Note: the PDK is modified. The flow below ran on ASAP7 with modified .lib files, in which the cells' delays, pin capacitances and power were randomly rescaled. The results are therefore not those of the original ASAP7. The other PDK files (.lef, .gds, wire RC) are unchanged.

[config.mk]
export PLATFORM = asap7
export DESIGN_NAME = obi_dmem_lrsc_adapter
export DESIGN_NICKNAME = d
export VERILOG_FILES = /design/src/rtl/obi_dmem_lrsc_adapter.sv
export SDC_FILE = /design/constraint.sdc
export NUM_CORES = 1
export LEC_CHECK = 0
export ABC_AREA = 1
export BC_NLDM_LIB_FILES = /design/modified/asap7sc7p5t_AO_RVT_FF_nldm_211120.lib /design/modified/asap7sc7p5t_INVBUF_RVT_FF_nldm_220122.lib /design/modified/asap7sc7p5t_OA_RVT_FF_nldm_211120.lib /design/modified/asap7sc7p5t_SIMPLE_RVT_FF_nldm_211120.lib /design/modified/asap7sc7p5t_SEQ_RVT_FF_nldm_220123.lib
export BUFFER_PORTS_ARGS = -buffer_cell BUFx2_ASAP7_75t_R
export CAP_MARGIN = 20
export CORE_ASPECT_RATIO = 0.75
export CORE_MARGIN = 0.5
export CORE_UTILIZATION = 53
export CORNER = BC
export DETAILED_ROUTE_END_ITERATION = 6
export HOLD_SLACK_MARGIN = 10.0
export PLACE_DENSITY = 0.87
export SKIP_LAST_GASP = 1
export SYNTH_ARGS = -nofsm -noshare
export SYNTH_HDL_FRONTEND = slang
export SYNTH_SLANG_ARGS = --single-unit
[constraint.sdc]
# times in ps, capacitances in fF
create_clock -name clk_i -period 240 [get_ports clk_i]
set_input_delay 24 -clock clk_i [delete_from_list [all_inputs] [get_ports clk_i]]
set_output_delay 24 -clock clk_i [all_outputs]
set_load 5 [all_outputs]
[src/rtl/obi_dmem_lrsc_adapter.sv]
// OBI data port to single-outstanding L1 cache request adapter with LR/SC reservation tracking.
// Optional reservation expiry is enabled by defining RESV_TIMEOUT_EN.
module obi_dmem_lrsc_adapter #(
    parameter int unsigned RES_GRAN_LOG2 = 2,
    parameter int unsigned RESV_TIMEOUT  = 64
) (
    input  logic        clk_i,
    input  logic        nreset_i,
    input  logic        data_req_i,
    output logic        data_gnt_o,
    input  logic [31:0] data_addr_i,
    input  logic [3:0]  data_be_i,
    input  logic        data_we_i,
    input  logic [31:0] data_wdata_i,
    input  logic        data_lr_sc_i,
    output logic        data_rvalid_o,
    output logic [31:0] data_rdata_o,
    output logic        data_err_o,
    output logic        data_exokay_o,
    output logic        mem_valid_o,
    input  logic        mem_ready_i,
    output logic        mem_we_o,
    output logic [31:0] mem_addr_o,
    output logic [3:0]  mem_be_o,
    output logic [31:0] mem_wdata_o,
    input  logic        mem_resp_valid_i,
    input  logic [31:0] mem_rdata_i,
    input  logic        mem_err_i,
    input  logic        snoop_inv_valid_i,
    input  logic [31:0] snoop_inv_addr_i
);

    typedef enum logic [1:0] {S_IDLE, S_REQ, S_WAIT, S_RESP} state_e;
    typedef enum logic [1:0] {OP_LOAD, OP_STORE, OP_LR, OP_SC} op_e;

    function automatic logic [31:0] gran(input logic [31:0] a);
        return a >> RES_GRAN_LOG2;
    endfunction

    state_e      state_q, state_d;
    op_e         op_q, op_d, op_in;
    logic [31:0] addr_q, addr_d;
    logic [3:0]  be_q, be_d;
    logic [31:0] wdata_q, wdata_d;
    logic        mem_valid_q, mem_valid_d;
    logic        rvalid_q, rvalid_d;
    logic [31:0] rdata_q, rdata_d;
    logic        err_q, err_d;
    logic        exokay_q, exokay_d;
    logic        resv_valid_q, resv_valid_d;
    logic [31:0] resv_addr_q, resv_addr_d;

    logic        gnt;
    logic        addr_match;
    logic        snoop_hit;
    logic        snoop_new_hit;
    logic        sc_ok;
    logic        expired;

`ifdef RESV_TIMEOUT_EN
    localparam int unsigned CNT_W = $clog2(RESV_TIMEOUT + 1);
    logic [CNT_W-1:0] cnt_q, cnt_d;
    assign expired = resv_valid_q && (cnt_q == CNT_W'(RESV_TIMEOUT));
`else
    logic [31:0] unused_timeout;
    assign unused_timeout = 32'(RESV_TIMEOUT);
    assign expired        = 1'b0;
`endif

    assign gnt           = data_req_i && (state_q == S_IDLE);
    assign data_gnt_o    = gnt;
    assign addr_match    = gran(data_addr_i) == gran(resv_addr_q);
    assign snoop_hit     = snoop_inv_valid_i && (gran(snoop_inv_addr_i) == gran(resv_addr_q));
    assign snoop_new_hit = snoop_inv_valid_i && (gran(snoop_inv_addr_i) == gran(addr_q));
    assign sc_ok         = resv_valid_q && !snoop_hit && !expired && addr_match;

    always_comb begin
        if (data_lr_sc_i) op_in = data_we_i ? OP_SC : OP_LR;
        else              op_in = data_we_i ? OP_STORE : OP_LOAD;
    end

    always_comb begin
        state_d      = state_q;
        op_d         = op_q;
        addr_d       = addr_q;
        be_d         = be_q;
        wdata_d      = wdata_q;
        mem_valid_d  = 1'b0;
        rvalid_d     = 1'b0;
        rdata_d      = '0;
        err_d        = 1'b0;
        exokay_d     = 1'b0;
        // Snoop hits and expiry drop the reservation in any state; the cases below refine this.
        resv_valid_d = resv_valid_q && !snoop_hit && !expired;
        resv_addr_d  = resv_addr_q;
`ifdef RESV_TIMEOUT_EN
        cnt_d = cnt_q;
        if (resv_valid_q && !expired) cnt_d = cnt_q + CNT_W'(1);
`endif

        case (state_q)
            S_IDLE: begin
                if (gnt) begin
                    op_d    = op_in;
                    addr_d  = data_addr_i;
                    be_d    = data_be_i;
                    wdata_d = data_wdata_i;
                    if (op_in == OP_SC) begin
                        resv_valid_d = 1'b0;
                        if (sc_ok) begin
                            state_d     = S_REQ;
                            mem_valid_d = 1'b1;
                        end else begin
                            state_d  = S_RESP;
                            rvalid_d = 1'b1;
                        end
                    end else begin
                        state_d     = S_REQ;
                        mem_valid_d = 1'b1;
                        if (op_in == OP_STORE && addr_match) resv_valid_d = 1'b0;
                    end
                end
            end
            S_REQ: begin
                if (mem_ready_i) begin
                    state_d = S_WAIT;
                end else begin
                    mem_valid_d = 1'b1;
                end
            end
            S_WAIT: begin
                if (mem_resp_valid_i) begin
                    state_d  = S_RESP;
                    rvalid_d = 1'b1;
                    rdata_d  = (op_q == OP_LOAD || op_q == OP_LR) ? mem_rdata_i : '0;
                    err_d    = mem_err_i;
                    // A SC only reaches the cache when it already passed at grant.
                    exokay_d = !mem_err_i && (op_q == OP_LR || op_q == OP_SC);
                end
            end
            S_RESP: begin
                state_d = S_IDLE;
                if (op_q == OP_LR && !err_q) begin
                    resv_valid_d = !snoop_new_hit;
                    resv_addr_d  = addr_q;
`ifdef RESV_TIMEOUT_EN
                    cnt_d = '0;
`endif
                end
            end
            default: state_d = S_IDLE;
        endcase
    end

    always_ff @(posedge clk_i) begin
        if (!nreset_i) begin
            state_q      <= S_IDLE;
            op_q         <= OP_LOAD;
            addr_q       <= '0;
            be_q         <= '0;
            wdata_q      <= '0;
            mem_valid_q  <= 1'b0;
            rvalid_q     <= 1'b0;
            rdata_q      <= '0;
            err_q        <= 1'b0;
            exokay_q     <= 1'b0;
            resv_valid_q <= 1'b0;
            resv_addr_q  <= '0;
`ifdef RESV_TIMEOUT_EN
            cnt_q        <= '0;
`endif
        end else begin
            state_q      <= state_d;
            op_q         <= op_d;
            addr_q       <= addr_d;
            be_q         <= be_d;
            wdata_q      <= wdata_d;
            mem_valid_q  <= mem_valid_d;
            rvalid_q     <= rvalid_d;
            rdata_q      <= rdata_d;
            err_q        <= err_d;
            exokay_q     <= exokay_d;
            resv_valid_q <= resv_valid_d;
            resv_addr_q  <= resv_addr_d;
`ifdef RESV_TIMEOUT_EN
            cnt_q        <= cnt_d;
`endif
        end
    end

    assign mem_valid_o   = mem_valid_q;
    assign mem_we_o      = (op_q == OP_STORE) || (op_q == OP_SC);
    assign mem_addr_o    = addr_q;
    assign mem_be_o      = be_q;
    assign mem_wdata_o   = wdata_q;
    assign data_rvalid_o = rvalid_q;
    assign data_rdata_o  = rdata_q;
    assign data_err_o    = err_q;
    assign data_exokay_o = exokay_q;

endmodule

[asap7_excerpts/config.mk]
# From asap7/config.mk (excerpt)
# The design's config.mk overrides what is set with ?=.
export DONT_USE_CELLS          = *x1p*_ASAP7* *xp*_ASAP7*
export DONT_USE_CELLS          += SDF* ICG*
export IO_PLACER_H             ?= M4
export IO_PLACER_V             ?= M5
export MIN_ROUTING_LAYER       ?= M2
export MIN_CLK_ROUTING_LAYER   ?= M4
export MAX_ROUTING_LAYER       ?= M7
[asap7_excerpts/tech.lef]
# From asap7/lef/asap7_tech_1x_201209.lef (excerpt)
LAYER M1
  TYPE ROUTING ;
  DIRECTION VERTICAL ;
  PITCH 0.036 ;
  WIDTH 0.018 ;
END M1
LAYER M2
  TYPE ROUTING ;
  DIRECTION HORIZONTAL ;
  WIDTH 0.018 ;
  PITCH 0.045 0.036 ;
END M2
LAYER M3
  TYPE ROUTING ;
  DIRECTION VERTICAL ;
  PITCH 0.036 ;
  WIDTH 0.018 ;
END M3
LAYER M4
  TYPE ROUTING ;
  DIRECTION HORIZONTAL ;
  PITCH 0.048 ;
  WIDTH 0.024 ;
END M4
LAYER M5
  TYPE ROUTING ;
  DIRECTION VERTICAL ;
  PITCH 0.048 ;
  WIDTH 0.024 ;
END M5
LAYER M6
  TYPE ROUTING ;
  DIRECTION HORIZONTAL ;
  PITCH 0.064 ;
  WIDTH 0.032 ;
END M6
LAYER M7
  TYPE ROUTING ;
  DIRECTION VERTICAL ;
  PITCH 0.064 ;
  WIDTH 0.032 ;
  TYPE ROUTING ;
  DIRECTION VERTICAL ;
END M7
# From asap7/lef/asap7sc7p5t_28_R_1x_220121a.lef (excerpt)
SITE asap7sc7p5t
  CLASS CORE ;
  SIZE 0.054 BY 0.270 ;
END asap7sc7p5t
[asap7_excerpts/setRC.tcl]
# From asap7/setRC.tcl (excerpt)
# Resistance in kohm and capacitance in fF, per um of wire. Final timing uses extracted values instead.
set_layer_rc -layer M2 -resistance 4.62311E-02 -capacitance 1.84542E-01
set_layer_rc -layer M3 -resistance 3.63251E-02 -capacitance 1.53955E-01
set_layer_rc -layer M4 -resistance 2.03083E-02 -capacitance 1.89434E-01
set_layer_rc -layer M5 -resistance 1.93005E-02 -capacitance 1.71593E-01
set_layer_rc -layer M6 -resistance 1.18619E-02 -capacitance 1.76146E-01
set_layer_rc -layer M7 -resistance 1.25311E-02 -capacitance 1.47030E-01
set_wire_rc -signal -resistance 3.23151E-02 -capacitance 1.73323E-01
set_wire_rc -clock -resistance 5.13971E-02 -capacitance 1.44549E-01
[asap7_excerpts/modified/cells.lib]
/* modified .lib (not the original values) */
/* Excerpt of the modified library that the flow read. It holds, for a selection of cell families,
   the type with the most total area after synthesis of run 1. It also covers part of the worst
   setup path after synthesis of run 1. Delay tables are given for some arcs of that path, cut to
   the rows and columns near its slews and loads. The other tables are samples, cut to their first
   index points. Units and nominal conditions, the same in each file, are given once. Other cells,
   attributes and tables are omitted. */
/* /design/modified/asap7sc7p5t_AO_RVT_FF_nldm_211120.lib (modified) */
library (asap7sc7p5t_AO_RVT_FF_nldm_211120) {
  delay_model : table_lookup;
  capacitive_load_unit (1,ff);
  leakage_power_unit : "1pW";
  time_unit : "1ps";
  voltage_unit : "1V";
  input_threshold_pct_fall : 50;
  input_threshold_pct_rise : 50;
  nom_voltage : 0.77;
  output_threshold_pct_fall : 50;
  output_threshold_pct_rise : 50;
  slew_lower_threshold_pct_fall : 10;
  slew_lower_threshold_pct_rise : 10;
  slew_upper_threshold_pct_fall : 90;
  slew_upper_threshold_pct_rise : 90;
  lu_table_template (delay_template_7x7_x1) {
    variable_1 : input_net_transition;
    variable_2 : total_output_net_capacitance;
  }
  cell (AO21x1_ASAP7_75t_R) {
    area : 0.08748;
    leakage_power () {
      value : 32.806;
    }
    pin (Y) {
      direction : output;
      function : "(A1 * A2) + (B)";
      timing () {
        related_pin : "A1";
        timing_sense : positive_unate;
        timing_type : combinational;
        cell_fall (delay_template_7x7_x1) {
          index_1 ("5, 10, 20");
          index_2 ("0.72, 1.44");
          values ( \
            "18.2491, 21.0446", \
            "20.1595, 22.9533", \
            "23.8412, 26.6579" \
          );
        }
      }
    }
    pin (A1) {
      direction : input;
      capacitance : 0.570407;
      rise_capacitance : 0.570407;
      fall_capacitance : 0.562669;
    }
    pin (A2) {
      direction : input;
      capacitance : 0.583439;
      rise_capacitance : 0.583439;
      fall_capacitance : 0.583281;
    }
    pin (B) {
      direction : input;
      capacitance : 0.583706;
      rise_capacitance : 0.576673;
      fall_capacitance : 0.583706;
    }
  }
}
/* /design/modified/asap7sc7p5t_INVBUF_RVT_FF_nldm_220122.lib (modified) */
library (asap7sc7p5t_INVBUF_RVT_FF_nldm_211120) {
  lu_table_template (delay_template_7x7_x1) {
    variable_1 : input_net_transition;
    variable_2 : total_output_net_capacitance;
  }
  power_lut_template (power_template_7x7_x1) {
    variable_1 : input_transition_time;
    variable_2 : total_output_net_capacitance;
  }
  cell (BUFx2_ASAP7_75t_R) {
    area : 0.0729;
    leakage_power () {
      value : 31.3123;
    }
    pin (Y) {
      direction : output;
      function : "A";
      timing () {
        related_pin : "A";
        timing_sense : positive_unate;
        timing_type : combinational;
        cell_rise (delay_template_7x7_x1) {
          index_1 ("5, 10");
          index_2 ("1.44, 2.88");
          values ( \
            "12.3197, 14.54", \
            "13.8, 16.0146" \
          );
        }
      }
    }
    pin (A) {
      direction : input;
      capacitance : 0.559731;
      rise_capacitance : 0.559731;
      fall_capacitance : 0.559405;
    }
  }
  cell (INVx1_ASAP7_75t_R) {
    area : 0.04374;
    leakage_power () {
      value : 21.8529;
    }
    pin (Y) {
      direction : output;
      function : "!A";
      internal_power () {
        related_pin : "A";
        rise_power (power_template_7x7_x1) {
          index_1 ("5, 10");
          index_2 ("0.72, 1.44, 2.88");
          values ( \
            "0.132697, 0.136666, 0.139922", \
            "0.127764, 0.130153, 0.13257" \
          );
        }
      }
    }
    pin (A) {
      direction : input;
      capacitance : 0.519624;
      rise_capacitance : 0.519595;
      fall_capacitance : 0.519624;
    }
  }
  cell (INVx4_ASAP7_75t_R) {
    area : 0.08748;
    pin (Y) {
      direction : output;
      function : "!A";
      timing () {
        related_pin : "A";
        timing_sense : negative_unate;
        timing_type : combinational;
        cell_fall (delay_template_7x7_x1) {
          index_1 ("20, 40");
          index_2 ("2.88, 5.76, 11.52");
          values ( \
            "9.83954, 13.7232, 19.7063", \
            "12.3116, 17.5582, 25.5427" \
          );
        }
      }
    }
    pin (A) {
      direction : input;
      capacitance : 1.97091;
      rise_capacitance : 1.97091;
      fall_capacitance : 1.9681;
    }
  }
}
/* /design/modified/asap7sc7p5t_OA_RVT_FF_nldm_211120.lib (modified) */
library (asap7sc7p5t_OA_RVT_FF_nldm_211120) {
  lu_table_template (delay_template_7x7_x1) {
    variable_1 : input_net_transition;
    variable_2 : total_output_net_capacitance;
  }
  power_lut_template (power_template_7x7_x1) {
    variable_1 : input_transition_time;
    variable_2 : total_output_net_capacitance;
  }
  cell (OA21x2_ASAP7_75t_R) {
    area : 0.10206;
    leakage_power () {
      value : 78.1394;
    }
    pin (Y) {
      direction : output;
      function : "(A1 * B) + (A2 * B)";
      internal_power () {
        related_pin : "B";
        when : "(!A1 * A2)";
        rise_power (power_template_7x7_x1) {
          index_1 ("5, 10");
          index_2 ("1.44, 2.88, 5.76");
          values ( \
            "0.225522, 0.235959, 0.247589", \
            "0.219394, 0.229138, 0.241386" \
          );
        }
      }
    }
    pin (A1) {
      direction : input;
      capacitance : 0.531787;
      rise_capacitance : 0.524703;
      fall_capacitance : 0.531787;
    }
    pin (A2) {
      direction : input;
      capacitance : 0.557701;
      rise_capacitance : 0.557701;
      fall_capacitance : 0.557642;
    }
    pin (B) {
      direction : input;
      capacitance : 0.547236;
      rise_capacitance : 0.547236;
      fall_capacitance : 0.541157;
    }
  }
  cell (OAI21x1_ASAP7_75t_R) {
    area : 0.11664;
    pin (Y) {
      direction : output;
      function : "(!A1 * !A2) + (!B)";
      timing () {
        related_pin : "A2";
        timing_sense : negative_unate;
        timing_type : combinational;
        cell_rise (delay_template_7x7_x1) {
          index_1 ("5, 10");
          index_2 ("0.72, 1.44, 2.88");
          values ( \
            "6.32667, 7.88533, 10.9511", \
            "7.30146, 8.88224, 11.9616" \
          );
        }
      }
    }
    pin (A1) {
      direction : input;
      capacitance : 1.06572;
      rise_capacitance : 1.06572;
      fall_capacitance : 1.05343;
    }
    pin (A2) {
      direction : input;
      capacitance : 0.927871;
      rise_capacitance : 0.926745;
      fall_capacitance : 0.927871;
    }
    pin (B) {
      direction : input;
      capacitance : 1.18585;
      rise_capacitance : 1.18531;
      fall_capacitance : 1.18585;
    }
  }
}
/* /design/modified/asap7sc7p5t_SIMPLE_RVT_FF_nldm_211120.lib (modified) */
library (asap7sc7p5t_SIMPLE_RVT_FF_nldm_250407) {
  lu_table_template (delay_template_7x7) {
    variable_1 : input_net_transition;
    variable_2 : total_output_net_capacitance;
  }
  cell (AND2x4_ASAP7_75t_R) {
    area : 0.1458;
    pin (Y) {
      direction : output;
      function : "(A * B)";
      timing () {
        related_pin : "A";
        timing_sense : positive_unate;
        timing_type : combinational;
        cell_fall (delay_template_7x7) {
          index_1 ("5, 10, 20");
          index_2 ("2.88, 5.76, 11.52");
          values ( \
            "16.5554, 19.1435, 23.571", \
            "18.5257, 21.1143, 25.5444", \
            "22.3575, 24.9441, 29.3786" \
          );
        }
      }
    }
    pin (A) {
      direction : input;
      capacitance : 0.823652;
      rise_capacitance : 0.823652;
      fall_capacitance : 0.807146;
    }
    pin (B) {
      direction : input;
      capacitance : 0.793729;
      rise_capacitance : 0.79232;
      fall_capacitance : 0.793729;
    }
  }
  cell (AND3x1_ASAP7_75t_R) {
    area : 0.08748;
    cell_leakage_power : 42.5583;
    leakage_power () {
      value : 42.5583;
    }
    pin (Y) {
      direction : output;
      function : "(A * B * C)";
    }
    pin (A) {
      direction : input;
      capacitance : 0.476925;
      rise_capacitance : 0.476268;
      fall_capacitance : 0.476925;
    }
    pin (B) {
      direction : input;
      capacitance : 0.447086;
      rise_capacitance : 0.447086;
      fall_capacitance : 0.438931;
    }
    pin (C) {
      direction : input;
      capacitance : 0.471154;
      rise_capacitance : 0.471154;
      fall_capacitance : 0.462439;
    }
  }
  cell (NAND2x1_ASAP7_75t_R) {
    area : 0.08748;
    cell_leakage_power : 27.0184;
    leakage_power () {
      value : 27.0184;
    }
    pin (Y) {
      direction : output;
      function : "(!A) + (!B)";
      timing () {
        related_pin : "B";
        timing_sense : negative_unate;
        timing_type : combinational;
        cell_rise (delay_template_7x7) {
          index_1 ("10, 20");
          index_2 ("0.72, 1.44");
          values ( \
            "10.067, 12.7921", \
            "12.9596, 16.5636" \
          );
        }
      }
    }
    pin (A) {
      direction : input;
      capacitance : 1.02503;
      rise_capacitance : 1.02503;
      fall_capacitance : 0.993044;
    }
    pin (B) {
      direction : input;
      capacitance : 1.02652;
      rise_capacitance : 1.02499;
      fall_capacitance : 1.02652;
    }
  }
  cell (NOR2x1_ASAP7_75t_R) {
    area : 0.08748;
    cell_leakage_power : 28.8999;
    leakage_power () {
      value : 28.8999;
    }
    pin (Y) {
      direction : output;
      function : "(!A * !B)";
      timing () {
        related_pin : "A";
        timing_sense : negative_unate;
        timing_type : combinational;
        cell_fall (delay_template_7x7) {
          index_1 ("5, 10, 20");
          index_2 ("0.72, 1.44, 2.88");
          values ( \
            "8.22052, 10.3261, 14.3894", \
            "10, 12.1264, 16.2139", \
            "12.7068, 15.4023, 19.923" \
          );
        }
      }
    }
    pin (A) {
      direction : input;
      capacitance : 0.904235;
      rise_capacitance : 0.873783;
      fall_capacitance : 0.904235;
    }
    pin (B) {
      direction : input;
      capacitance : 0.916478;
      rise_capacitance : 0.916478;
      fall_capacitance : 0.914851;
    }
  }
  cell (OR5x1_ASAP7_75t_R) {
    area : 0.11664;
    cell_leakage_power : 45.3764;
    leakage_power () {
      value : 45.3764;
    }
    pin (Y) {
      direction : output;
      function : "(A) + (B) + (C) + (D) + (E)";
      timing () {
        related_pin : "A";
        timing_sense : positive_unate;
        timing_type : combinational;
        cell_rise (delay_template_7x7) {
          index_1 ("5, 10");
          index_2 ("0.72, 1.44, 2.88");
          values ( \
            "12.6812, 14.9468, 19.0584", \
            "14.2881, 16.5534, 20.6749" \
          );
        }
      }
    }
    pin (A) {
      direction : input;
      capacitance : 0.414158;
      rise_capacitance : 0.414158;
      fall_capacitance : 0.412768;
    }
    pin (B) {
      direction : input;
      capacitance : 0.381409;
      rise_capacitance : 0.373091;
      fall_capacitance : 0.381409;
    }
    pin (C) {
      direction : input;
      capacitance : 0.379946;
      rise_capacitance : 0.371225;
      fall_capacitance : 0.379946;
    }
    pin (D) {
      direction : input;
      capacitance : 0.380242;
      rise_capacitance : 0.370844;
      fall_capacitance : 0.380242;
    }
    pin (E) {
      direction : input;
      capacitance : 0.410004;
      rise_capacitance : 0.400006;
      fall_capacitance : 0.410004;
    }
  }
  cell (XNOR2x2_ASAP7_75t_R) {
    area : 0.16038;
    cell_leakage_power : 95.7063;
    leakage_power () {
      value : 95.7063;
    }
    pin (Y) {
      direction : output;
      function : "(A * B) + (!A * !B)";
      timing () {
        related_pin : "A";
        timing_sense : non_unate;
        timing_type : combinational;
        cell_rise (delay_template_7x7) {
          index_1 ("5, 10, 20");
          index_2 ("1.44, 2.88, 5.76");
          values ( \
            "23.2235, 25.763, 30.3223", \
            "24.5176, 27.0631, 31.6178", \
            "26.7824, 29.3247, 33.8912" \
          );
        }
      }
    }
    pin (A) {
      direction : input;
      capacitance : 1.01731;
      rise_capacitance : 1.01128;
      fall_capacitance : 1.01731;
    }
    pin (B) {
      direction : input;
      capacitance : 0.95348;
      rise_capacitance : 0.95348;
      fall_capacitance : 0.863124;
    }
  }
}
/* /design/modified/asap7sc7p5t_SEQ_RVT_FF_nldm_220123.lib (modified) */
library (asap7sc7p5t_SEQ_RVT_FF_nldm_220123) {
  lu_table_template (delay_template_7x7) {
    variable_1 : input_net_transition;
    variable_2 : total_output_net_capacitance;
  }
  power_lut_template (passive_power_template_7x1) {
    variable_1 : input_transition_time;
  }
  cell (DFFHQNx1_ASAP7_75t_R) {
    area : 0.2916;
    leakage_power () {
      value : 52.7443;
    }
    pin (QN) {
      direction : output;
      function : "IQN";
      timing () {
        related_pin : "CLK";
        timing_sense : non_unate;
        timing_type : rising_edge;
        cell_rise (delay_template_7x7) {
          index_1 ("5, 10");
          index_2 ("2.88, 5.76, 11.52");
          values ( \
            "42.9582, 52.166, 68.2839", \
            "44.5129, 53.7414, 69.8725" \
          );
        }
      }
    }
    pin (CLK) {
      direction : input;
      capacitance : 0.50635;
      rise_capacitance : 0.501926;
      fall_capacitance : 0.50635;
      internal_power () {
        when : "(!D * !QN)";
        fall_power (passive_power_template_7x1) {
          index_1 ("5, 10, 20");
          values ( \
            "0.46716, 0.463389, 0.460033" \
          );
        }
      }
    }
    pin (D) {
      direction : input;
      capacitance : 0.602709;
      rise_capacitance : 0.602709;
      fall_capacitance : 0.600678;
    }
    ff (IQN,IQNN) {
      clocked_on : "CLK";
      next_state : "!D";
    }
  }
}
The following results are with the modified .lib, not the original.
-- After elaboration in Yosys (flattened, before gate mapping)
Index checks and enable logic that the tools add are counted.
- magnitude comparators: 0
- reductions and logical operators: 22
- bitwise gates (word level): 0
- shifts and indexed selects: 0
- div/mod/pow operators: 0
- add/subtract/negate cells: 0
- muxes and demuxes: 24
- multipliers: 0
- equality and inequality tests: 14
- operator list (kind ; count):
    == test 30 bit ; 3
    two-way mux 1 bit ; 14
    two-way mux 2 bit ; 6
    == test 2 bit, second input constant ; 5
    logical AND 1 bit ; 8
    case mux 2 bit (4 select lines) ; 1
    == test 2 x 1 -> 1 bit, second input constant ; 3
    inequality test 2 bit, second input constant ; 3
    case mux 1 bit (2 select lines) ; 3
    AND reduction 3 bit ; 2
    zero test 1 bit ; 4
    zero test 2 bit ; 2
    AND reduction 2 bit ; 2
    AND reduction 4 bit ; 1
    logical OR 1 bit ; 3
- bits of input ports: 141
- memory bits (read-only): 0
- memories: 0
- logic and storage cells: 72
- register bits after elaboration: 141
- bits in writable memories: 0
- latch bits: 0

-- Logic depth before layout (Yosys ltp)
Gate-level depths: netlist of run 1.
- depth in word-level cells: 9
- gate-level depth with buffers: 11
- depth with buffers taken out: 11

-- Worst setup path before layout of run 1
No wires, ideal clock.
- kind: register to register
- from: register resv_addr_q[2]
- to: register resv_valid_q
- stages on the path, launching flop included: 11
- path buffers: 0
- clock period less this slack: 185.7 ps
- required time: 224.5 ps
- data arrival time: 170.2 ps
- path slack: 54.3 ps
- cells stage by stage: DFFHQNx1 INVx4 AND2x4 OAI21x1 NOR2x1 NAND2x1 NOR2x1 AO21x1 NAND2x1 OAI21x1 NOR2x2
- word-level cells in the longest chain between the ends: 8
- RTL lines (what ; line ; text):
    start, declared ; 51 ; logic [31:0] resv_addr_q, resv_addr_d;
    start signal, assigned ; 184 ; resv_addr_q <= resv_addr_d;
    == test 30 bit ; 73 ; assign snoop_hit = snoop_inv_valid_i && (gran(snoop_inv_addr_i) == gran(resv_addr_q));
    logical AND 1 bit ; 73 ;
    zero test 1 bit ; 94 ; resv_valid_d = resv_valid_q && !snoop_hit && !expired;
    logical AND 1 bit ; 94 ;
    two-way mux 1 bit ; 120 ; if (op_in == OP_STORE && addr_match) resv_valid_d = 1'b0;
    two-way mux 1 bit ; 108 ; if (op_in == OP_SC) begin
    two-way mux 1 bit ; 103 ; if (gnt) begin
    case mux 1 bit (2 select lines) (*) ; 101 ; case (state_q)
    end signal, assigned ; 183 ; resv_valid_q <= resv_valid_d;
    end, declared ; 50 ; logic resv_valid_q, resv_valid_d;
Mark *: on every way between the ends. The rest lies on a longest branch, timed or not.
A chain may end at the register's enable or synchronous reset.

-- Worst setup path in the final report of run 1
- from: register state_q[0]
- to: output port data_gnt_o
- word-level cells in the longest chain between the ends: 2
- RTL lines (what ; line ; text):
    start, declared ; 40 ; state_e state_q, state_d;
    start signal, assigned ; 173 ; state_q <= state_d;
    zero test 2 bit ; 70 ; assign gnt = data_req_i && (state_q == S_IDLE);
    logical AND 1 bit ; 70 ;
    end, declared ; 10 ; output logic data_gnt_o,
Every way passes these cells.

-- Use of the excerpt's cells after synthesis of run 1
- instances and area (library cell ; count ; area of all instances (µm²)):
    DFFHQNx1 ; 139 ; 40.532
    OA21x2 ; 184 ; 18.779
    INVx1 ; 153 ; 6.692
    XNOR2x2 ; 34 ; 5.453
    AND3x1 ; 40 ; 3.499
    NOR2x1 ; 38 ; 3.324
    BUFx2 ; 36 ; 2.624
    NAND2x1 ; 23 ; 2.012
    OAI21x1 ; 14 ; 1.633
    AO21x1 ; 13 ; 1.137
    OR5x1 ; 4 ; 0.467
    AND2x4 ; 3 ; 0.437
    INVx4 ; 5 ; 0.437
    types not in the excerpt (16) ; 86 ; 11.227
    all cells ; 772 ; 98.255

-- Slew, load and delay along the worst setup path after synthesis of run 1
No wires, ideal clock.
- kind: register to register
- launch clock arrival: 0.0 ps
- arc by arc (library cell ; arc ; edges ; input transition (ps) ; output load (fF) ; arc delay (ps)):
    DFFHQNx1 ; CLK to QN ; rise to rise ; 0.0 ; 2.99 ; 41.7
    INVx4 ; A to Y ; rise to fall ; 26.8 ; 3.31 ; 11.3
    AND2x4 ; A to Y ; fall to fall ; 13.8 ; 0.93 ; 18.2
    OAI21x1 ; A2 to Y ; fall to rise ; 5.7 ; 0.87 ; 6.8
    NOR2x1 ; A to Y ; rise to fall ; 10.2 ; 0.99 ; 10.9
    NAND2x1 ; A to Y ; fall to rise ; 11.9 ; 0.87 ; 13.4
    NOR2x1 ; A to Y ; rise to fall ; 14.9 ; 1.59 ; 14.2
    AO21x1 ; A1 to Y ; fall to fall ; 16.4 ; 1.03 ; 23.7
    NAND2x1 ; B to Y ; fall to rise ; 11.2 ; 1.19 ; 12.3
    OAI21x1 ; B to Y ; rise to fall ; 17.0 ; 1.84 ; 9.9
    NOR2x2 ; B to Y ; fall to rise ; 12.5 ; 0.60 ; 7.8
- data arrival time: 170.2 ps
- required time: 224.5 ps
- path slack: 54.3 ps

The following results are with the modified .lib, not the original.
==> out/qor.log, run 1 <==
[worst_setup_path] internal reg-to-reg setup slack 28 ps
[synthesis] area fraction of the dominant cell type after synthesis 41.3%
[clock_network] clock buffers created by TritonCTS 17
[timing] Hold Worst Slack 9.54 ps
[clock_network] Longest Clk Path Bufs 2
[final_layout] fraction of final layout cells sized beyond drive strength 1 67.3%
[pwr] combinational share of power 34.2%
[synthesis] post-synthesis register bit count 139
[clock_network] cell chosen for the clock root BUFx4_ASAP7_75t_R
[worst_setup_path] start-to-end type of the worst setup path reg -> out
[clock_network] post-cts resize count 0
[pwr] net switching share of the total power 33.7%
[place] number of buffer cells added on primary ports 244
[final_layout] sequential cell area in the final layout 40.5 um2
[final_layout] Antenna Cells 0
[global_route] wire length of the first global-routing pass 3990 um
[final_layout] Finished Layout Cells 1488
[drt] post-detailed-route DRC marker count 0
[synthesis] Gate Count Post-Synth 772
[drt] detail-routed via count per cell 6.48
[global_route] maximum number of pins on one net before global-route repair 95
[global_route] global-route M2 utilization 31.8%
[drt] wire length per cell after detailed routing 2.00 um
[global_route] global-route layer with the greatest usage M2
[pwr] sequential share of power 26.8%
[timing] setup TNS 0 ps
[worst_setup_path] FF-to-FF path depth 12
[die] height of the chip 12.8 um
[timing] number of slew-limit violations in the final report 0
[die] Die ar. 214 um2
[worst_setup_path] Data required, critical path 216 ps
[die] x dimension of the die 16.7 um
[pwr] switching power 845 uW
[global_route] M4 global-route usage 5.89%
[timing] setup repair after global routing missed its margin false
[die] effective utilization at floorplan 54.0%
[worst_hold_path] Worst Hold Path Cells 6
[worst_setup_path] crit path DAT 206 ps
[synthesis] largest cells by area after synthesis DFFHQNx1_ASAP7_75t_R, OA21x2_ASAP7_75t_R, INVx1_ASAP7_75t_R
[timing] Max Freq 4350 MHz
[timing] largest clock skew in the final design 4.97 ps
[synthesis] part of the Yosys area used for sequential elements 41.3%
[drt] number of violations reported at the end of detailed-routing iteration 0 80
[pwr] cell internal power dissipation 1660 uW
[pwr] highest ir drop seen on vdd 0.0110 V
[timing] Hold Fails Final Rpt 0
[timing] Final Cycle Share 95.8%
[place] final estimated routing congestion in global placement 0.577
[synthesis] cell area after synthesis 98.3 um2
[clock_network] count of hold-fix buffers inserted at cts 222
[drt] DRT Pass-1 Iters 4
[clock_network] number of levels the H-tree was split into 4
[pwr] Lkg Pwr 0.0464 uW
[outcome] run status finished, final reports clean
[pwr] power density of the placed cells 16500 nW/um2
[final_layout] Layout fillers 657
[worst_setup_path] Critical Path Sink Type output pin
[worst_setup_path] startpoint types flop
[global_route] total gr overflow 0
[run] max-capacitance violation count 0
[place] cell total after placement 1074
[place] placed wire-length estimate 1620 um
[global_route] Total GRT Usage 14.6%
[drt] via count 9636
[synthesis] leading area contributor after synthesis DFFHQNx1_ASAP7_75t_R
[synthesis] number of distinct library cells after synthesis 29
[drt] Total Routed Length 2980 um
[pwr] proportion of power drawn by the clock network 39.0%
[final_layout] multi-input logic area 47.3 um2
[worst_hold_path] Hold/Removal Path Class in -> reg
[clock_network] post-CTS setup repair buffer count 0
[die] Row Count 43
[final_layout] net count reported at finish 1530
[pwr] post-route total power 2510 uW
[timing] clock period minus worst slack 230 ps
[drt] Detail Route Antenna Nets 0
[die] number of I/O pins 247
[final_layout] area grow syn2layout 54.4%
[clock_network] TritonCTS clock tree done
[clock_network] Worst-Skew Late Latency 61 ps
[timing] actual transition at the worst max-transition pin 179 ps
[global_route] via count of the first global-routing pass 8489
[clock_network] clock slew at reported path FFs 13 ps
[timing] worst relative slew slack 44.0%
[synthesis] Yosys warning total 1
[clock_network] clock tree sinks 139
[final_layout] post-layout util 83.4%
[timing] number of setup violations in the final report 0
[worst_setup_path] critical-path maximum fanout 30
[synthesis] number of nets in the synthesized netlist 913
[die] Floorplan Core Area 182 um2
[global_route] M3 GRT Util 29.3%
[synthesis] Syn Area/Cell 0.127 um2
## flip-flops by register name, summed over array words and instances, names as in the netlist
register and cells:
data_rdata_o 32, mem_addr_o 32, mem_wdata_o 32, resv_addr_q 30, mem_be_o 4, op_q 2
state_q 2, data_err_o 1, data_exokay_o 1, data_rvalid_o 1, mem_valid_o 1, resv_valid_q 1
## layout by cell type, fill, tap and decap left out
cell,netlist,routed
BUFx2_ASAP7_75t_R,36,626
OA21x2_ASAP7_75t_R,184,184
INVx1_ASAP7_75t_R,153,152
DFFHQNx1_ASAP7_75t_R,139,139
AND3x1_ASAP7_75t_R,40,39
NOR2x1_ASAP7_75t_R,38,38
XNOR2x2_ASAP7_75t_R,34,34
XOR2x2_ASAP7_75t_R,25,25
NAND2x1_ASAP7_75t_R,23,23
OAI22x1_ASAP7_75t_R,21,21
BUFx10_ASAP7_75t_R,0,16
OAI21x1_ASAP7_75t_R,14,14
AO21x1_ASAP7_75t_R,13,13
AND2x2_ASAP7_75t_R,12,12
BUFx3_ASAP7_75t_R,2,11
AOI21x1_ASAP7_75t_R,9,9
INVx4_ASAP7_75t_R,5,8
INVx3_ASAP7_75t_R,3,5
OR5x1_ASAP7_75t_R,4,4
INVx2_ASAP7_75t_R,2,3
AND2x4_ASAP7_75t_R,3,3
CKINVDCx8_ASAP7_75t_R,0,3
CKINVDCx5p33_ASAP7_75t_R,0,3
OR3x1_ASAP7_75t_R,2,2
NOR2x2_ASAP7_75t_R,2,2
NAND3x1_ASAP7_75t_R,2,2
BUFx24_ASAP7_75t_R,0,2
CKINVDCx6p67_ASAP7_75t_R,0,2
AND3x2_ASAP7_75t_R,0,1
OA211x2_ASAP7_75t_R,1,1
NAND2x2_ASAP7_75t_R,1,1
OR4x1_ASAP7_75t_R,1,1
OR2x2_ASAP7_75t_R,1,1
NOR3x1_ASAP7_75t_R,1,1
BUFx4_ASAP7_75t_R,0,1
## cell families after synthesis
logic type	after synthesis	synth area share [%]
flip-flops	139	41.3
AO/OA/AOI/OAI	242	26.2
AND/OR/NAND/NOR	130	12.3
XOR/XNOR	59	9.63
buffers and inverters	202	10.6
## path summary, 6_finish.rpt
kind                         from         endpoint
setup reg to reg   resv_addr_q[2]       state_q[1]
hold reg to reg   resv_addr_q[17]  resv_addr_q[17]
hold / removal       data_lr_sc_i     resv_valid_q
setup / recovery       state_q[0]       data_gnt_o
## worst max-delay path, stage by stage (launching register included)
cell and delay, ps:
DFFHQNx1_ASAP7_75t_R 51, AND3x2_ASAP7_75t_R 34, BUFx3_ASAP7_75t_R 30, BUFx2_ASAP7_75t_R 27
## power by group through the flow
stage,Clock (uW),Sequential [uW],Combinational (uW)
finish,978,673,858
global route,1010,677,881
CTS,972,671,759
detailed placement,0,687,658
global placement,0,686,654
floorplan,0,683,490
## synthesized netlist by cell type
master and count:
NOR2x2_ASAP7_75t_R 2, NAND2x1_ASAP7_75t_R 23, AND2x4_ASAP7_75t_R 3, NAND3x1_ASAP7_75t_R 2, AND3x1_ASAP7_75t_R 40, INVx1_ASAP7_75t_R 153
BUFx2_ASAP7_75t_R 36, INVx2_ASAP7_75t_R 2, AOI21x1_ASAP7_75t_R 9, NOR3x1_ASAP7_75t_R 1, XNOR2x2_ASAP7_75t_R 34, OAI21x1_ASAP7_75t_R 14
NOR2x1_ASAP7_75t_R 38, NAND2x2_ASAP7_75t_R 1, OR2x2_ASAP7_75t_R 1, AO21x1_ASAP7_75t_R 13, INVx4_ASAP7_75t_R 5, AND2x2_ASAP7_75t_R 12
XOR2x2_ASAP7_75t_R 25, OA211x2_ASAP7_75t_R 1, OR5x1_ASAP7_75t_R 4, BUFx6f_ASAP7_75t_R 1, BUFx3_ASAP7_75t_R 2, INVx3_ASAP7_75t_R 3
OR4x1_ASAP7_75t_R 1, OR3x1_ASAP7_75t_R 2, OAI22x1_ASAP7_75t_R 21, DFFHQNx1_ASAP7_75t_R 139, OA21x2_ASAP7_75t_R 184
## per-layer routing
layer	vias to the layer above	wire (um)
M7	-	0
M6	0	0
M5	2	112
M4	169	374
M3	809	1520
M2	4974	963
M1	3682	-
## metrics by stage
stage	cell area [um2]	setup slack, ps
after floorplan	98.3	54.3
after global placement	117	38.1
after detailed placement	117	37.4
after CTS	140	13.5
after global routing	152	4.50
final	152	10.0
## area by class of cell
class	count	share of cell area [%]
tap	86	1.65
inverter	163	4.93
multi-input combinational	431	31.2
clock buffer	19	2.80
timing repair buffer	637	30.7
clock inverter	13	2.00
sequential	139	26.7
(Power assumes the default switching activity.)
==> run 2: changes to the inputs <==
BUFFER_PORTS_ARGS = unset   (was -buffer_cell BUFx2_ASAP7_75t_R)
CORE_UTILIZATION = 63   (was 53)
DONT_BUFFER_PORTS = 1   (was unset)
PLACE_DENSITY = 0.85   (was 0.87)
The following results are with the modified .lib, not the original.
==> run 2 against run 1 <==
Against the previous run:
- the run now ends with hold timing unresolved
- hold slack worse by 22 ps
- worst setup slack worse by 6.7 ps
- clock-buffer cell count stayed put
- via count is 11% lower
- sequential share of layout area is 3.7 points higher
- clock power is 2.6% lower
- global-route usage is 0.64 points higher
- utilization is 4.5 points higher
- wire length is 2.8% lower
- critical path type is now reg -> reg
- critical endpoint is now data_rvalid_o
==> out/qor.log, run 2 (synthesis results as in run 1) <==
[drt] WL M3 1410 um [was 1520 um]
[final_layout] commonest non-fill, non-tap cell in the layout BUFx2_ASAP7_75t_R [unchanged]
[final_layout] design area 133 um2 [was 152 um2]
[drt] post-detailed-route DRC marker count 0 [unchanged]
[timing] Final Cycle Share 98.6% [was 95.8%]
[timing] setup TNS 0 ps [unchanged]
[pwr] highest ir drop seen on vdd 0.00920 V [was 0.0110 V]
[drt] total routed wire length on the M2 layer 895 um [was 963 um]
[worst_hold_path] Hold/Removal Path Class in -> reg [unchanged]
[clock_network] TritonCTS clock tree done [unchanged]
[timing] Hold Fails Final Rpt 48 [was 0]
[run] max-capacitance violation count 0 [unchanged]
[global_route] Total GRT Usage 15.3% [was 14.6%]
[pwr] power density of the placed cells 17800 nW/um2 [was 16500 nW/um2]
[clock_network] Worst-Skew Late Latency 59 ps [was 61 ps]
[die] x dimension of the die 15.4 um [was 16.7 um]
[outcome] run status finished, violations left [was finished, final reports clean]
[timing] largest clock skew in the final design 3.51 ps [was 4.97 ps]
[outcome] violated checks hold timing
[timing] number of slew-limit violations in the final report 0 [unchanged]
[timing] worst setup slack after layout 3.33 ps [was 10.0 ps]
[die] Row Count 39 [was 43]
[drt] DRT Pass-1 Iters 4 [unchanged]
[final_layout] area grow syn2layout 35.4% [was 54.4%]
[pwr] post-route total power 2370 uW [was 2510 uW]
[timing] worst relative slew slack 38.8% [was 44.0%]
[place] number of buffer cells added on primary ports 0 [was 244]
[worst_setup_path] start-to-end type of the worst setup path reg -> reg [was reg -> out]
[worst_setup_path] launch point of the worst reg-to-reg path resv_addr_q[23] [was resv_addr_q[2]]
[drt] Total Routed Length 2890 um [was 2980 um]
[pwr] Lkg Pwr 0.0421 uW [was 0.0464 uW]
[worst_hold_path] worst hold path startpoint mem_rdata_i[17] [was data_lr_sc_i]
[clock_network] clock slew at reported path FFs 12 ps [was 13 ps]
[die] Die ar. 182 um2 [was 214 um2]
[place] placed wire-length estimate 1490 um [was 1620 um]
[die] Floorplan Core Area 151 um2 [was 182 um2]
[timing] Hold Worst Slack -12.3 ps [was 9.54 ps]
[worst_setup_path] critical-path maximum fanout 4 [was 30]
[drt] wire length per cell after detailed routing 2.35 um [was 2.00 um]
[drt] Detail Route Antenna Nets 0 [unchanged]
[die] height of the chip 11.8 um [was 12.8 um]
[clock_network] post-CTS setup repair buffer count 0 [unchanged]
[global_route] total gr overflow 0 [unchanged]
[final_layout] fraction of final layout cells sized beyond drive strength 1 60.2% [was 67.3%]
[worst_setup_path] Data required, critical path 290 ps [was 216 ps]
[drt] via count 8601 [was 9636]
[worst_setup_path] crit path DAT 287 ps [was 206 ps]
[clock_network] Longest Clk Path Bufs 2 [unchanged]
[die] number of I/O pins 247 [unchanged]
[timing] clock period minus worst slack 237 ps [was 230 ps]
[clock_network] number of levels the H-tree was split into 4 [unchanged]
[global_route] maximum number of pins on one net before global-route repair 96 [was 95]
[drt] detail-routed via count per cell 6.98 [was 6.48]
[timing] number of setup violations in the final report 0 [unchanged]
[worst_setup_path] Critical Path Source resv_addr_q[23] [was state_q[0]]
[clock_network] cell chosen for the clock root BUFx4_ASAP7_75t_R [unchanged]
[clock_network] clock tree sinks 139 [unchanged]
[timing] Max Freq 4230 MHz [was 4350 MHz]
[place] Setup WS pre-CTS 38.1 ps [was 37.4 ps]
[die] effective utilization at floorplan 65.0% [was 54.0%]
[worst_setup_path] startpoint types flop [unchanged]
[final_layout] most frequent cells in the layout BUFx2_ASAP7_75t_R, OA21x2_ASAP7_75t_R, INVx1_ASAP7_75t_R, DFFHQNx1_ASAP7_75t_R, AND3x1_ASAP7_75t_R [unchanged]
[final_layout] Antenna Cells 0 [unchanged]
[final_layout] net count reported at finish 1283 [was 1530]
[clock_network] clock buffers created by TritonCTS 17 [unchanged]
[drt] wire length on M4 408 um [was 374 um]
[drt] number of violations reported at the end of detailed-routing iteration 0 174 [was 80]
[global_route] wire length of the first global-routing pass 3510 um [was 3990 um]
[global_route] via count of the first global-routing pass 7006 [was 8489]
[place] final estimated routing congestion in global placement 0.621 [was 0.577]
[worst_setup_path] Critical Path Sink Type flop [was output pin]
[place] instance area after placement 98.6 um2 [was 117 um2]
[timing] actual transition at the worst max-transition pin 196 ps [was 179 ps]
## run 2: cell types whose count changed in the layout (fill, tap and decap cells not counted), sizes merged
cell | before | now
BUF | 656 | 409
INV | 168 | 170
CKINVDC | 8 | 6
## run 2: cell type report
type	count	area, um2
clock inverter	13	2.52
sequential	139	40.5
clock buffer	19	4.24
fill	512	18.2
multi-input combinational	431	47.3
inverter	163	7.48
timing repair buffer	390	28.7
tap	78	2.27
## run 2: repair_timing
item	in CTS	in global routing
hold buffers	172	208
resized for setup	0	0
endpoints found under the hold margin	131	131
## run 2: layer usage
layer / GRT usage [%] / up-vias / part of all wire, %
M1: - / 3188 / -
M2: 31.8 / 4389 / 31
M3: 29.7 / 827 / 49
M4: 7.75 / 197 / 14
M5: 6.12 / 0 / 6.1
M6: 0 / 0 / 0
M7: 0 / - / 0
## run 2: critical path, stage by stage (launching register included)
cell	delay (ps)
DFFHQNx1_ASAP7_75t_R	51
XOR2x2_ASAP7_75t_R	31
NAND2x1_ASAP7_75t_R	16
NOR2x1_ASAP7_75t_R	12
NAND2x1_ASAP7_75t_R	15
NOR2x1_ASAP7_75t_R	17
NAND2x1_ASAP7_75t_R	20
OAI21x1_ASAP7_75t_R	12
OAI21x1_ASAP7_75t_R	8
BUFx2_ASAP7_75t_R	15
AND2x2_ASAP7_75t_R	16
BUFx2_ASAP7_75t_R	14
## run 2: worst paths after layout
path / cells after the start / slack [ps] / to
max: 11 / 3 / data_rvalid_o
max reg2reg: 11 / 3 / data_rvalid_o
min reg2reg: 1 / 45 / resv_addr_q[31]
min: 3 / -12 / data_rdata_o[17]
## run 2: power by group
group          internal [uW]  total, uW  switching (uW)
combinational            387        747             360
clock                    562        953             391
sequential               635        675            39.7
## run 2: stage by stage
stage / util, % / instances / hold slack, ps
5_1_grt: 88.0 / 1233 / -14.6
4_1_cts: 78.0 / 1025 / -34.3
2_1_floorplan: - / 772 / 26.0
6_report: 88.0 / 1233 / -12.3
3_5_place_dp: 65.2 / 821 / 26.2
3_3_place_gp: 65.2 / 821 / 26.1
==> run 3: changes to the inputs <==
ABC_AREA = unset   (was 1)
The following results are with the modified .lib, not the original.
==> run 3 against run 2 <==
Against the previous run:
- the run still ends with hold timing unresolved
- fmax rose by 0.86%
- design area fell by 5.7%
- largest cell class unchanged
- combinational power fell by 22%
- synthesized area rose by 1.7%
==> out/qor.log, run 3 <==
[outcome] run status finished, violations left [unchanged]
[outcome] violated checks hold timing [unchanged]
[die] number of I/O pins 247 [unchanged]
[drt] wire length per cell after detailed routing 2.48 um [was 2.35 um]
[place] cell total after placement 742 [was 821]
[final_layout] commonest non-fill, non-tap cell in the layout BUFx2_ASAP7_75t_R [unchanged]
[final_layout] net count reported at finish 1165 [was 1283]
[timing] setup repair after global routing missed its margin false
[die] x dimension of the die 15.5 um [was 15.4 um]
[synthesis] post-synthesis register bit count 139 [unchanged]
[timing] largest clock skew in the final design 3.79 ps [was 3.51 ps]
[worst_setup_path] maximum cell stage delay along the critical path 50 ps [was 51 ps]
[worst_setup_path] cell-by-cell trace of the critical path AO22x1 > AO221x1 > OR4x1 > OR3x1 > AO21x1 > BUFx2 > AND4x1 > BUFx2 [was XOR2x2 > NAND2x1 > NOR2x1 > NAND2x1 > NOR2x1 > NAND2x1 > OAI21x1 > OAI21x1 > BUFx2 > AND2x2 > BUFx2]
[timing] Max Freq 4260 MHz [was 4230 MHz]
[synthesis] largest cells by area after synthesis DFFHQNx1_ASAP7_75t_R, OA211x2_ASAP7_75t_R, BUFx2_ASAP7_75t_R [was DFFHQNx1_ASAP7_75t_R, OA21x2_ASAP7_75t_R, INVx1_ASAP7_75t_R]
[synthesis] Yosys warning total 1 [unchanged]
[drt] number of violations reported at the end of detailed-routing iteration 0 247 [was 174]
[clock_network] TritonCTS clock tree done [unchanged]
[timing] clock period minus worst slack 235 ps [was 237 ps]
[clock_network] clock slew at reported path FFs 13 ps [was 12 ps]
[clock_network] clock buffers created by TritonCTS 17 [unchanged]
[worst_hold_path] Hold/Removal Path Class in -> reg [unchanged]
[synthesis] Syn Area/Cell 0.126 um2 [was 0.127 um2]
[global_route] total gr overflow 0 [unchanged]
[worst_setup_path] critical-path maximum fanout 5 [was 4]
[die] effective utilization at floorplan 63.9% [was 65.0%]
[clock_network] clock tree sinks 139 [unchanged]
[synthesis] leading area contributor after synthesis DFFHQNx1_ASAP7_75t_R [unchanged]
[global_route] Total GRT Usage 15.3% [about the same]
[worst_setup_path] internal reg-to-reg setup slack 5 ps [was 3 ps]
[worst_setup_path] start-to-end type of the worst setup path reg -> reg [unchanged]
[place] number of buffer cells added on primary ports 0 [unchanged]
[final_layout] sequential cell area in the final layout 40.5 um2 [unchanged]
[place] final estimated routing congestion in global placement 0.612 [was 0.621]
[worst_setup_path] Data required, critical path 294 ps [was 290 ps]
[drt] Detail Route Antenna Nets 0 [unchanged]
[synthesis] number of nets in the synthesized netlist 931 [was 913]
[clock_network] post-CTS setup repair buffer count 0 [unchanged]
[worst_setup_path] Critical Path Sink Type flop [unchanged]
[timing] number of setup violations in the final report 0 [unchanged]
[worst_setup_path] end point of the critical path resv_valid_q [was data_rvalid_o]
[synthesis] commonest cells in the synthesized netlist BUFx2_ASAP7_75t_R, DFFHQNx1_ASAP7_75t_R, INVx1_ASAP7_75t_R, OA211x2_ASAP7_75t_R, OR3x1_ASAP7_75t_R [was OA21x2_ASAP7_75t_R, INVx1_ASAP7_75t_R, DFFHQNx1_ASAP7_75t_R, AND3x1_ASAP7_75t_R, NOR2x1_ASAP7_75t_R]
[timing] actual transition at the worst max-transition pin 228 ps [was 196 ps]
[pwr] highest ir drop seen on vdd 0.00744 V [was 0.00920 V]
[synthesis] fraction of registers with async set or reset after synthesis 0% [unchanged]
[global_route] via count of the first global-routing pass 6688 [was 7006]
[worst_setup_path] CP max-delay cell DFFHQNx1_ASAP7_75t_R [unchanged]
[die] Die ar. 185 um2 [was 182 um2]
[synthesis] dominant cell by count in the synthesized netlist BUFx2_ASAP7_75t_R [was OA21x2_ASAP7_75t_R]
[drt] DRT Pass-1 Iters 4 [unchanged]
[die] Row Count 40 [was 39]
[clock_network] Worst-Skew Late Latency 59 ps [about the same]
[synthesis] part of the Yosys area used for sequential elements 40.6% [was 41.3%]
[drt] post-detailed-route DRC marker count 0 [unchanged]
[worst_setup_path] Crit Reg-Reg Endpoint resv_valid_q [was data_rvalid_o]
[timing] number of slew-limit violations in the final report 0 [unchanged]
[clock_network] cell chosen for the clock root BUFx4_ASAP7_75t_R [unchanged]
[synthesis] Gate Count Post-Synth 790 [was 772]
[final_layout] multi-input logic area 43.3 um2 [was 47.3 um2]
[synthesis] area fraction of the dominant cell type after synthesis 40.6% [was 41.3%]
[final_layout] Finished Layout Cells 1117 [was 1233]
[pwr] Lkg Pwr 0.0398 uW [was 0.0421 uW]
[global_route] wire length of the first global-routing pass 3490 um [was 3510 um]
[worst_setup_path] FF-to-FF path depth 8 [was 11]
[drt] detail-routed via count per cell 7.47 [was 6.98]
[clock_network] Longest Clk Path Bufs 2 [unchanged]
[timing] Hold Worst Slack -9.95 ps [was -12.3 ps]
[final_layout] most frequent cells in the layout BUFx2_ASAP7_75t_R, DFFHQNx1_ASAP7_75t_R, INVx1_ASAP7_75t_R, OA211x2_ASAP7_75t_R, OR3x1_ASAP7_75t_R [was BUFx2_ASAP7_75t_R, OA21x2_ASAP7_75t_R, INVx1_ASAP7_75t_R, DFFHQNx1_ASAP7_75t_R, AND3x1_ASAP7_75t_R]
[synthesis] cell area after synthesis 99.9 um2 [was 98.3 um2]
[final_layout] Antenna Cells 0 [unchanged]
[synthesis] number of distinct library cells after synthesis 34 [was 29]
[worst_setup_path] crit path DAT 288 ps [was 287 ps]
[drt] Total Routed Length 2770 um [was 2890 um]
[place] placed wire-length estimate 1530 um [was 1490 um]
[run] max-capacitance violation count 0 [unchanged]
[final_layout] Layout fillers 575 [was 512]
[pwr] power density of the placed cells 17700 nW/um2 [was 17800 nW/um2]
[clock_network] post-cts resize count 0 [unchanged]
[worst_setup_path] startpoint types flop [unchanged]
[clock_network] count of hold-fix buffers inserted at cts 156 [was 172]
[final_layout] post-layout util 80.3% [was 88.0%]
[final_layout] area grow syn2layout 25.6% [was 35.4%]
[worst_hold_path] worst hold path startpoint mem_rdata_i[6] [was mem_rdata_i[17]]
[timing] setup TNS 0 ps [unchanged]
[global_route] maximum number of pins on one net before global-route repair 106 [was 96]
[clock_network] number of levels the H-tree was split into 4 [unchanged]
[worst_setup_path] CP dominant cell by count BUFx2_ASAP7_75t_R [was NAND2x1_ASAP7_75t_R]
[drt] via count 8343 [was 8601]
[worst_setup_path] Critical Path Source resv_addr_q[20] [was resv_addr_q[23]]
[die] height of the chip 11.9 um [was 11.8 um]
[worst_setup_path] launch point of the worst reg-to-reg path resv_addr_q[20] [was resv_addr_q[23]]
[synthesis] most used flip-flop cell after synthesis DFFHQNx1_ASAP7_75t_R [unchanged]
[final_layout] fraction of final layout cells sized beyond drive strength 1 55.3% [was 60.2%]
[timing] worst relative slew slack 28.7% [was 38.8%]
[pwr] post-route total power 2220 uW [was 2370 uW]
[timing] Hold Fails Final Rpt 14 [was 48]
[timing] Final Cycle Share 97.8% [was 98.6%]
[die] Floorplan Core Area 156 um2 [was 151 um2]
[run 3: worst max-delay path: cells and delay by family, from the launching register on]
kind                   cells  cell delay (ps)
buffers and inverters      2               26
AOI/OAI and AO/OA          3               82
and+or+nand+nor            3               71
DFF                        1               50
[run 3: power breakdown]
part | leakage [uW] | total [uW] | internal [uW] | switching (uW)
sequential | 0.00793 | 659 | 623 | 36.2
combinational | 0.0296 | 586 | 292 | 294
clock | 0.00229 | 971 | 568 | 403
[run 3: layout make-up]
type                            count  share of cell area, %
Multi-Input combinational cell    384                   34.5
Clock buffer                       19                   3.38
Clock inverter                     13                   2.37
Tap cell                           80                   1.86
Sequential cell                   139                   32.3
Inverter                          119                   4.17
Timing Repair Buffer              363                   21.4
[run 3: per-stage QoR]
| step | cell area (um2) | setup WS (ps) |
|---|---|---|
| 2_1_floorplan | 99.9 | 23.2 |
| 3_3_place_gp | 93.2 | 20.7 |
| 3_5_place_dp | 93.2 | 19.5 |
| 4_1_cts | 112 | 6.52 |
| 5_1_grt | 125 | 1.99 |
| 6_report | 125 | 5.34 |
[run 3: kinds of logic after synthesis]
family                    Yosys count  share of synthesized area [%]
xor gates and xnor gates           60                           9.79
AOI/OAI and AO/OA                 138                           16.5
and+or+nand+nor                   186                           17.0
DFF                               139                           40.6
buffers and inverters             267                           16.1
[run 3: worst min path at each step]
stage / slack, ps / depth (start not counted) / end
2_1_floorplan: 25 / 1 / data_rdata_o[0]
3_3_place_gp: 25 / 1 / data_rdata_o[10]
5_1_grt: -12 / 3 / data_rdata_o[26]
3_5_place_dp: 26 / 1 / data_rdata_o[8]
6_report: -10 / 3 / data_rdata_o[6]
4_1_cts: -16 / 2 / mem_addr_o[10]
[run 3: per-layer routing]
layer,GRT usage (%),routed length [um]
M7,0,3
M3,27.8,1290
M4,8.89,463
M5,6.20,163
M2,32.9,853
M6,0,0
